[src/rtl/sram_controller_pkg.sv]
// Shared widths, state encodings and the latched request record for the
// Mem-stage SRAM controller.
package sram_controller_pkg;
  localparam int WORD_LEN      = 32;
  localparam int ADDRESS_LEN   = 32;
  localparam int SRAM_ADDR_LEN = 18;
  localparam int SRAM_DATA_LEN = 16;

  localparam logic [1:0] SRAM_IDLE = 2'd0;
  localparam logic [1:0] SRAM_LO   = 2'd1;
  localparam logic [1:0] SRAM_HI   = 2'd2;
  localparam logic [1:0] SRAM_DONE = 2'd3;

  typedef struct packed {
    logic                     op_wr;
    logic [SRAM_ADDR_LEN-2:0] word;
    logic [WORD_LEN-1:0]      wdata;
  } sram_req_t;
endpackage

[src/rtl/sram_controller_if.sv]
// Mem-stage request/response handshake plus the board SRAM pins.
interface sram_controller_if;
  import sram_controller_pkg::*;

  logic                     wr_en;
  logic                     rd_en;
  logic [ADDRESS_LEN-1:0]   address;
  logic [WORD_LEN-1:0]      write_data;
  logic [WORD_LEN-1:0]      read_data;
  logic                     ready;
  logic [SRAM_ADDR_LEN-1:0] sram_addr;
  logic [SRAM_DATA_LEN-1:0] sram_dq_out;
  logic [SRAM_DATA_LEN-1:0] sram_dq_in;
  logic                     sram_dq_oe;
  logic                     sram_we_n;

  modport master (
    output wr_en, rd_en, address, write_data, sram_dq_in,
    input  read_data, ready, sram_addr, sram_dq_out, sram_dq_oe, sram_we_n
  );

  modport slave (
    input  wr_en, rd_en, address, write_data, sram_dq_in,
    output read_data, ready, sram_addr, sram_dq_out, sram_dq_oe, sram_we_n
  );
endinterface

[src/rtl/sram_beat_counter.sv]
// Per-beat cycle counter: clear wins over enable, terminal count at
// WAIT_CYCLES-1. The next value is exported so outputs can be registered.
module sram_beat_counter #(
  parameter int WAIT_CYCLES = 3,
  localparam int CW = $clog2(WAIT_CYCLES)
) (
  input  logic          clk,
  input  logic          rst,
  input  logic          clr_i,
  input  logic          en_i,
  output logic [CW-1:0] cnt_o,
  output logic [CW-1:0] cnt_d_o,
  output logic          tc_o
);
  logic [CW-1:0] cnt_q, cnt_d;

  always_comb begin
    cnt_d = cnt_q;
    if (clr_i)     cnt_d = '0;
    else if (en_i) cnt_d = cnt_q + CW'(1);
  end

  always_ff @(posedge clk) begin
    if (!rst) cnt_q <= '0;
    else      cnt_q <= cnt_d;
  end

  assign cnt_o   = cnt_q;
  assign cnt_d_o = cnt_d;
  assign tc_o    = (cnt_q == CW'(WAIT_CYCLES - 1));
endmodule

[src/rtl/sram_controller.sv]
// Services one 32-bit Mem-stage access as two 16-bit beats on an async SRAM;
// ready stays low until the access completes and freezes the pipeline.
module sram_controller
  import sram_controller_pkg::*;
#(
  parameter int                     WAIT_CYCLES = 3,
  parameter logic [ADDRESS_LEN-1:0] BASE_ADDR   = 32'd1024
) (
  input  logic               clk,
  input  logic               rst,
  sram_controller_if.slave   bus
);
  localparam int            CW   = $clog2(WAIT_CYCLES);
  localparam logic [CW-1:0] LAST = CW'(WAIT_CYCLES - 1);

  logic [1:0]               state_q, state_d;
  sram_req_t                req_q, req_d;
  logic [WORD_LEN-1:0]      rdata_q, rdata_d;
  logic [SRAM_ADDR_LEN-1:0] addr_q, addr_d;
  logic [SRAM_DATA_LEN-1:0] dq_q, dq_d;
  logic                     oe_q, oe_d, we_n_q, we_n_d;
  logic [CW-1:0]            cnt_q, cnt_d;
  logic                     tc, in_beat_q, in_beat_d, req;
  logic [ADDRESS_LEN-1:0]   offset;
  logic                     unused_offset;

  assign req           = bus.wr_en | bus.rd_en;
  assign offset        = bus.address - BASE_ADDR;
  assign unused_offset = ^{offset[ADDRESS_LEN-1:SRAM_ADDR_LEN+1], offset[1:0]};

  always_comb begin
    state_d = state_q;
    req_d   = req_q;
    case (state_q)
      SRAM_IDLE: if (req) begin
        state_d     = SRAM_LO;
        req_d.op_wr = bus.wr_en;
        req_d.word  = offset[SRAM_ADDR_LEN:2];
        req_d.wdata = bus.write_data;
      end
      SRAM_LO:   if (tc) state_d = SRAM_HI;
      SRAM_HI:   if (tc) state_d = SRAM_DONE;
      default:   state_d = SRAM_IDLE;
    endcase
  end

  assign in_beat_q = (state_q == SRAM_LO) || (state_q == SRAM_HI);
  assign in_beat_d = (state_d == SRAM_LO) || (state_d == SRAM_HI);

  sram_beat_counter #(.WAIT_CYCLES(WAIT_CYCLES)) u_cnt (
    .clk     (clk),
    .rst     (rst),
    .clr_i   (state_d != state_q),
    .en_i    (in_beat_q),
    .cnt_o   (cnt_q),
    .cnt_d_o (cnt_d),
    .tc_o    (tc)
  );

  // Pins are decoded from next state so they change only on clk edges.
  always_comb begin
    addr_d = addr_q;
    dq_d   = dq_q;
    oe_d   = 1'b0;
    we_n_d = 1'b1;
    if (in_beat_d) begin
      addr_d = {req_d.word, state_d == SRAM_HI};
      dq_d   = (state_d == SRAM_HI) ? req_d.wdata[31:16] : req_d.wdata[15:0];
      oe_d   = req_d.op_wr;
      we_n_d = ~(req_d.op_wr && (cnt_d != LAST));
    end
  end

  always_comb begin
    rdata_d = rdata_q;
    if (!req_q.op_wr && tc) begin
      if (state_q == SRAM_LO)      rdata_d[15:0]  = bus.sram_dq_in;
      else if (state_q == SRAM_HI) rdata_d[31:16] = bus.sram_dq_in;
    end
  end

  always_ff @(posedge clk) begin
    if (!rst) begin
      state_q <= SRAM_IDLE;
      req_q   <= '0;
      rdata_q <= '0;
      addr_q  <= '0;
      dq_q    <= '0;
      oe_q    <= 1'b0;
      we_n_q  <= 1'b1;
    end else begin
      state_q <= state_d;
      req_q   <= req_d;
      rdata_q <= rdata_d;
      addr_q  <= addr_d;
      dq_q    <= dq_d;
      oe_q    <= oe_d;
      we_n_q  <= we_n_d;
    end
  end

  always_comb begin
    case (state_q)
      SRAM_DONE: bus.ready = 1'b1;
      SRAM_IDLE: bus.ready = ~req;
      default:   bus.ready = 1'b0;
    endcase
  end

  assign bus.read_data   = rdata_q;
  assign bus.sram_addr   = addr_q;
  assign bus.sram_dq_out = dq_q;
  assign bus.sram_dq_oe  = oe_q;
  assign bus.sram_we_n   = we_n_q;
endmodule

[src/flat_wrapper.sv]
// flat-port wrapper written by rule: the top's interface ports become plain ports
module sram_controller_flat import sram_controller_pkg::*;
#(
  parameter int                     WAIT_CYCLES = 3,
  parameter logic [ADDRESS_LEN-1:0] BASE_ADDR   = 32'd1024
)
  (clk, rst, bus_wr_en, bus_rd_en, bus_address, bus_write_data, bus_sram_dq_in, bus_read_data, bus_ready, bus_sram_addr, bus_sram_dq_out, bus_sram_dq_oe, bus_sram_we_n);
  sram_controller_if bus_i ();
  input  logic clk;
  input  logic rst;
  input wire logic [$bits(bus_i.wr_en)-1:0] bus_wr_en;
  input wire logic [$bits(bus_i.rd_en)-1:0] bus_rd_en;
  input wire logic [$bits(bus_i.address)-1:0] bus_address;
  input wire logic [$bits(bus_i.write_data)-1:0] bus_write_data;
  input wire logic [$bits(bus_i.sram_dq_in)-1:0] bus_sram_dq_in;
  output wire logic [$bits(bus_i.read_data)-1:0] bus_read_data;
  output wire logic [$bits(bus_i.ready)-1:0] bus_ready;
  output wire logic [$bits(bus_i.sram_addr)-1:0] bus_sram_addr;
  output wire logic [$bits(bus_i.sram_dq_out)-1:0] bus_sram_dq_out;
  output wire logic [$bits(bus_i.sram_dq_oe)-1:0] bus_sram_dq_oe;
  output wire logic [$bits(bus_i.sram_we_n)-1:0] bus_sram_we_n;
  assign bus_i.wr_en = bus_wr_en;
  assign bus_i.rd_en = bus_rd_en;
  assign bus_i.address = bus_address;
  assign bus_i.write_data = bus_write_data;
  assign bus_i.sram_dq_in = bus_sram_dq_in;
  assign bus_read_data = bus_i.read_data;
  assign bus_ready = bus_i.ready;
  assign bus_sram_addr = bus_i.sram_addr;
  assign bus_sram_dq_out = bus_i.sram_dq_out;
  assign bus_sram_dq_oe = bus_i.sram_dq_oe;
  assign bus_sram_we_n = bus_i.sram_we_n;
  sram_controller #(.WAIT_CYCLES(WAIT_CYCLES), .BASE_ADDR(BASE_ADDR)) u_core (.clk(clk), .rst(rst), .bus(bus_i));
endmodule
[config.mk]
export PLATFORM = ihp-sg13g2
export DESIGN_NAME = sram_controller_flat
export DESIGN_NICKNAME = d
export VERILOG_FILES = /design/src/rtl/sram_controller_pkg.sv /design/src/rtl/sram_controller_if.sv /design/src/rtl/sram_beat_counter.sv /design/src/rtl/sram_controller.sv /design/src/flat_wrapper.sv
export SDC_FILE = /design/constraint.sdc
export NUM_CORES = 1
export LEC_CHECK = 0
export ABC_AREA = 1
export BUFFER_PORTS_ARGS = -buffer_cell sg13g2_buf_2
export CELL_PAD_IN_SITES_DETAIL_PLACEMENT = 0
export CELL_PAD_IN_SITES_GLOBAL_PLACEMENT = 2
export CORE_MARGIN = 20
export CORE_UTILIZATION = 31
export DETAILED_ROUTE_END_ITERATION = 12
export GPL_TIMING_DRIVEN = 0
export PLACE_DENSITY = 0.82
export SYNTH_ARGS = -nofsm -noshare
export SYNTH_HDL_FRONTEND = slang
export SYNTH_HIERARCHICAL = 1
export SYNTH_SLANG_ARGS = --single-unit
[constraint.sdc]
create_clock -name clk -period 1.3 [get_ports clk]
set_clock_uncertainty 0.1 [all_clocks]
set_input_delay 0.26 -clock clk [delete_from_list [all_inputs] [get_ports clk]]
set_output_delay 0.26 -clock clk [all_outputs]
set_load 0.05 [all_outputs]
# ---- After elaboration in Yosys (flattened, before gate mapping)
# Cells that the tools add are included.
dict set report op_classes {
  mux 10
  addsub 2
  n_eq_ne 8
  reduce_logical 9
  bitwise_logic 4
}
# cell count
set ops {}
lappend ops {{two-way mux 50 bit} 2}
lappend ops {{subtractor 19 x 11 -> 19 bit, second input constant} 1}
lappend ops {{two-way mux 16 bit} 1}
lappend ops {{two-way mux 2 bit} 5}
lappend ops {{== test 2 bit, second input constant} 4}
lappend ops {{one-hot mux 2 bit (3 select lines)} 1}
lappend ops {{== test 2 x 1 -> 1 bit, second input constant} 2}
lappend ops {{AND reduction 2 bit} 2}
lappend ops {{NOT 1 bit} 3}
lappend ops {{AND reduction 3 bit} 1}
lappend ops {{adder 2 x 1 -> 2 bit, second input constant} 1}
lappend ops {{logical AND 1 bit} 2}
lappend ops {{logical NOT 2 bit} 1}
lappend ops {{logical OR 1 bit} 2}
lappend ops {{inequality test 2 bit} 1}
lappend ops {{inequality test 2 bit, second input constant} 1}
lappend ops {{one-hot mux 1 bit (2 select lines)} 1}
lappend ops {{logical NOT 1 bit} 1}
lappend ops {{bitwise OR 1 bit} 1}
dict set report totals {
  wordCells 44
  reg_bits 122
  out_inout_bits 69
}

# ---- Longest topological paths before layout
dict set report depth {
  word_depth 8
  depth_mapped 12
  mapped_depth_nobuf 10
}

# ---- Modules after synthesis
# Netlist, hierarchy kept.
# module n_inst area_per_inst_um2 cells_each seq_area_each_um2
set by_module_without_submodules {}
lappend by_module_without_submodules {sram_controller 1 9634.3 558 5878.7}
lappend by_module_without_submodules {sram_beat_counter 1 221.4 16 98.0}

# ---- Worst setup path before layout
# OpenSTA, ideal clock, no wires.
dict set report synth_timing {
  path_type {register to register}
  from {reg u_core.u_cnt.cnt_q[1] (netlist: u_core/u_cnt/cnt_o[1])}
  to {reg u_core.dq_q[8] (netlist: u_core/bus.sram_dq_out[8])}
  slack_ns 0.062
  n_path_buf 2
  t_arrival_ns 1.012
  setup_ns 0.126
  stages_incl_launch_ff 13
  cell_sequence {dfrbpq_1 -> nor2b_1 -> nand2_1 -> nand2_1 -> inv_1 -> a21oi_1 -> nand2_2 -> nand2_2 -> buf_8 -> inv_8 -> buf_8 -> a22oi_1 -> a21oi_1}
}
dict set report synth_between {
  elab_chain_len 5
  word_cells_on_any_way 8
  cone_classes {eq/ne: 3; mux: 4; reduce/logical: 1}
}
# item line
set synth_rtl {}
lappend synth_rtl {{start, declared} sram_beat_counter.sv:15} ;# logic [CW-1:0] cnt_q, cnt_d;
lappend synth_rtl {{start signal, assigned} sram_beat_counter.sv:25} ;# else cnt_q <= cnt_d;
lappend synth_rtl {{== test 2 bit (*)} sram_beat_counter.sv:30} ;# assign tc_o = (cnt_q == CW'(WAIT_CYCLES - 1));
lappend synth_rtl {{named net u_core.tc} sram_controller.sv:23} ;# logic tc, in_beat_q, in_beat_d, req;
lappend synth_rtl {{two-way mux 2 bit (on tied branches)} {sram_controller.sv:42, sram_controller.sv:41}}
lappend synth_rtl {{one-hot mux 2 bit (3 select lines) (*)} sram_controller.sv:34} ;# case (state_q)
lappend synth_rtl {{== test 2 bit / == test 2 x 1 -> 1 bit (equally long branches)} {sram_controller.sv:48, sram_controller.sv:68}}
lappend synth_rtl {{two-way mux 16 bit / logical OR 1 bit (equally long branches)} {sram_controller.sv:68, sram_controller.sv:48}}
lappend synth_rtl {{end signal, assigned} sram_controller.sv:96} ;# dq_q <= dq_d;
lappend synth_rtl {{end, declared} sram_controller.sv:20} ;# logic [SRAM_DATA_LEN-1:0] dq_q, dq_d;
# Mark *: on every way through the listed nets, which the timed path passes. The rest lies on a longest branch.
# A chain may end at the register's enable or synchronous reset.

# ---- Worst setup path after layout
# Same ends and word-level chain as after synthesis.

==> run metrics <==
post-synthesis compound-gate area fraction=0.1660; crit-path max FO=8; Metal2 WL=13200 µm; Buffers on Ports=137; number of global-route vias before repair=5223; Synth Instances=574; Setup crit end kind=register; failing checks=fanout limit, setup timing; Setup crit start kind=register; Total Power=11.73 mW; Crit path required time=1.44 ns; Starting Density=0.3183; initial antenna violation count=0; Power Density=761.5 nW/µm²; CP startpoint=u_core/u_cnt/cnt_o[1]; slowest stage delay, CP=0.18 ns; fmax=0.7095 GHz; Sinks on Clock Net=122; latest clock arrival within the worst-skew pair=0.38 ns; hold slack=0.01839 ns; mux cell area share after synthesis=0.009205; Metal4 wire length=154 µm; Setup-failing EPs final=42; Data arrival, critical path=1.55 ns; row cnt=46; PnR worst setup slack=-0.1094 ns; Util after Layout=0.4974; Num CTS Buffers=49; wire length per cell=25.42 µm; slowest CP cell=dfrbpq_2; post-synth cell types=30; Antenna diodes=0; Core Region=30960 µm²; die area=47660 µm²; leakage power=1085 nW; simple-gate share of the synthesized area=0.1449; Tcrit/Tclk final=1.084; pins over their fanout limit=1; max-slew violations=0; worst rel slew slack=0.8994; Die Ht=218.3 µm; synthesis warning total=5; hold path startpoint=bus_write_data[13]; Worst Path Buf+Inv=6; CP most frequent cell=nand2_2; DRT Pass-1 Iters=4; Top Metal Used=Metal4; share of post-route cells with drive strength above 1=0.3195; Total GRT Usage=0.07014; post-route ant nets=0; synthesis-to-finish area growth=56.28%; IR drop worst, VDD=0.01244 V; Mean Syn Cell Area=17.17 µm²; first-pass GRT wire length=37240 µm; DRT iter0 DRCs=177; H-tree depth=5; xor and xnor fraction of the mapped netlist area=0.002946; final net count=1069; RSZ-0062 raised after global routing=true; largest net degree at the start of global routing=17; Vias=4872; Placer Congestion=0.5452; Worst Hold Class=in2reg; Max Cap Viol=0; main combinational cell family by area after synthesis=compound AO/OA/AOI/OAI gates; Yosys reg bits=122; # DRC=0; tap cells=0; DPL Wire Length=18600 µm; delay-heaviest family, CP=simple AND/OR/NAND/NOR gates; final hold violation count=0; DR vias/cell=4.926; min Tclk post-route=1.409 ns; Metal3 routed WL=11790 µm; Post-Route WL=25150 µm; cells traversed along the worst timing path=nor2b_2 -> buf_1 -> inv_2 -> nand2_2 -> nand3_1 -> nand2_2 -> nand2_2 -> buf_8 -> inv_8 -> buf_16 -> buf_16 -> a22oi_1 -> a21oi_1; clock-pin slew on the worst setup and hold paths=0.02 ns; pre-CTS WS=-0.7350 ns; Tightest Pin Transition=0.2522 ns; status=finished with violations; Mapped Area=9856 µm²; Clock Tree Buf Depth=3; CP Class=reg2reg; Seq/Total Area, Yosys=0.6064; R2R Path Start=u_core/u_cnt/cnt_o[1]; CTS tree=built; CTS root buffer=buf_8; Ports=153; total grt overflow=0; chip width=218.3 µm; # fillers=1841
-- synthesized netlist by cell type --
| cell | count | share of area |
|---|---|---|
| nand2_1 | 25 | 0.018 |
| inv_8 | 1 | 0.0018 |
| buf_1 | 18 | 0.013 |
| nand4_1 | 1 | 0.0011 |
| nand2_2 | 5 | 0.0055 |
| buf_4 | 1 | 0.0015 |
| nor3_1 | 2 | 0.0018 |
| tiehi | 2 | 0.0015 |
| nand3_1 | 7 | 0.0064 |
| nor4_1 | 1 | 0.0011 |
| o21ai_1 | 92 | 0.085 |
| a22oi_1 | 4 | 0.0044 |
| buf_2 | 12 | 0.011 |
| nor2_1 | 67 | 0.049 |
| dfrbpq_1 | 122 | 0.61 |
| inv_1 | 55 | 0.030 |
| or2_1 | 3 | 0.0028 |
| nor2b_1 | 2 | 0.0018 |
| a21oi_1 | 82 | 0.075 |
| nand2b_1 | 44 | 0.041 |
| nor2_2 | 3 | 0.0033 |
| nor3_2 | 2 | 0.0033 |
| xnor2_1 | 2 | 0.0029 |
| inv_2 | 2 | 0.0015 |
| nor2b_2 | 2 | 0.0026 |
| and2_1 | 6 | 0.0055 |
| a21oi_2 | 1 | 0.0015 |
| nand3b_1 | 1 | 0.0013 |
| buf_8 | 4 | 0.0096 |
| mux2_1 | 5 | 0.0092 |
-- power breakdown --
group	internal [mW]	switching [mW]	total (mW)
sequential	5.37	0.0581	5.43
clock	3.66	1.47	5.13
combinational	0.517	0.650	1.17
total	9.55	2.18	11.7
-- cell families (layout without fill, tap and decap cells) --
family,after synthesis,after routing
AO/OA/AOI/OAI,179,179
XOR/XNOR,2,2
buffers and inverters,93,388
flip-flops,122,122
multiplexers,5,5
other,2,122
AND/OR/NAND/NOR,171,171
-- placed cells by master, fill, tap and decap left out, types with 7 or more instances in the layout --
cell type        n
buf_2          161
buf_1           55
dfrbpq_1       119
nand2_1         11
nor2_1          61
inv_1           55
buf_4            8
nand2b_1        44
buf_16          27
nand2_2         19
buf_8           53
dlygate4sd3_1   20
a21oi_2         22
o21ai_1         92
nand3_1          7
nor2_2           9
a21oi_1         61
tiehi          122
-- stage by stage --
stage | instance area (µm²) | std cells | setup TNS (ns)
global route | 15400 | 989 | -7.705
finish | 15400 | 989 | -2.226
floorplan | 10730 | 694 | 0
global placement | 11970 | 831 | -7.855
CTS | 14730 | 967 | -3.569
detailed placement | 12220 | 866 | -36.80
-- worst min-delay path, delay by kind of cell --
family | cells | cell delay (ns)
compound gates | 1 | 0.10
buf+inv | 1 | 0.06
simple gates | 1 | 0.03
-- flip-flops by register name, summed over array words and instances, names as in the netlist --
name                    flops
u_core/req_q               50
u_core/bus.read_data       32
u_core/bus.sram_dq_oe       1
u_core/bus.sram_addr       18
u_core/u_cnt/cnt_o          2
u_core/bus.sram_we_n        1
u_core/bus.sram_dq_out     16
u_core/state_q              2
-- path summary, 6_finish.rpt --
check                         endpoint  slack (ns)  cells past startpoint
max          u_core/bus.sram_dq_out[8]       -0.11                     13
min                   u_core/req_q[13]        0.02                      3
max reg2reg  u_core/bus.sram_dq_out[8]       -0.11                     13
min reg2reg    u_core/bus.read_data[9]        0.18                      2
-- routing by layer --
metal | GRT usage | up-vias
Metal1 | - | 2683
Metal2 | 0.1644 | 2152
Metal3 | 0.1206 | 37
Metal4 | 0 | 0
Metal5 | 0 | -
-- timing repair --
action,CTS,global route
endpoints found under the setup margin,109,98
setup buffers,28,23
pin swaps,15,32
hold buffers,18,2
resized for setup,83,74
hold endpoints to repair,29,2
-- cell type report --
cell class	count	area [µm²]	area share
sequential	122	5982	0.3884
clock inverter	6	32.66	0.002120
clock buffer	49	1504	0.09766
buffer	34	504.4	0.03275
tie	122	885.4	0.05749
multi-input combinational	357	3375	0.2191
timing repair buffer	241	2769	0.1798
inverter	58	350.2	0.02274
Note: power is estimated with default switching activity, not from simulation.
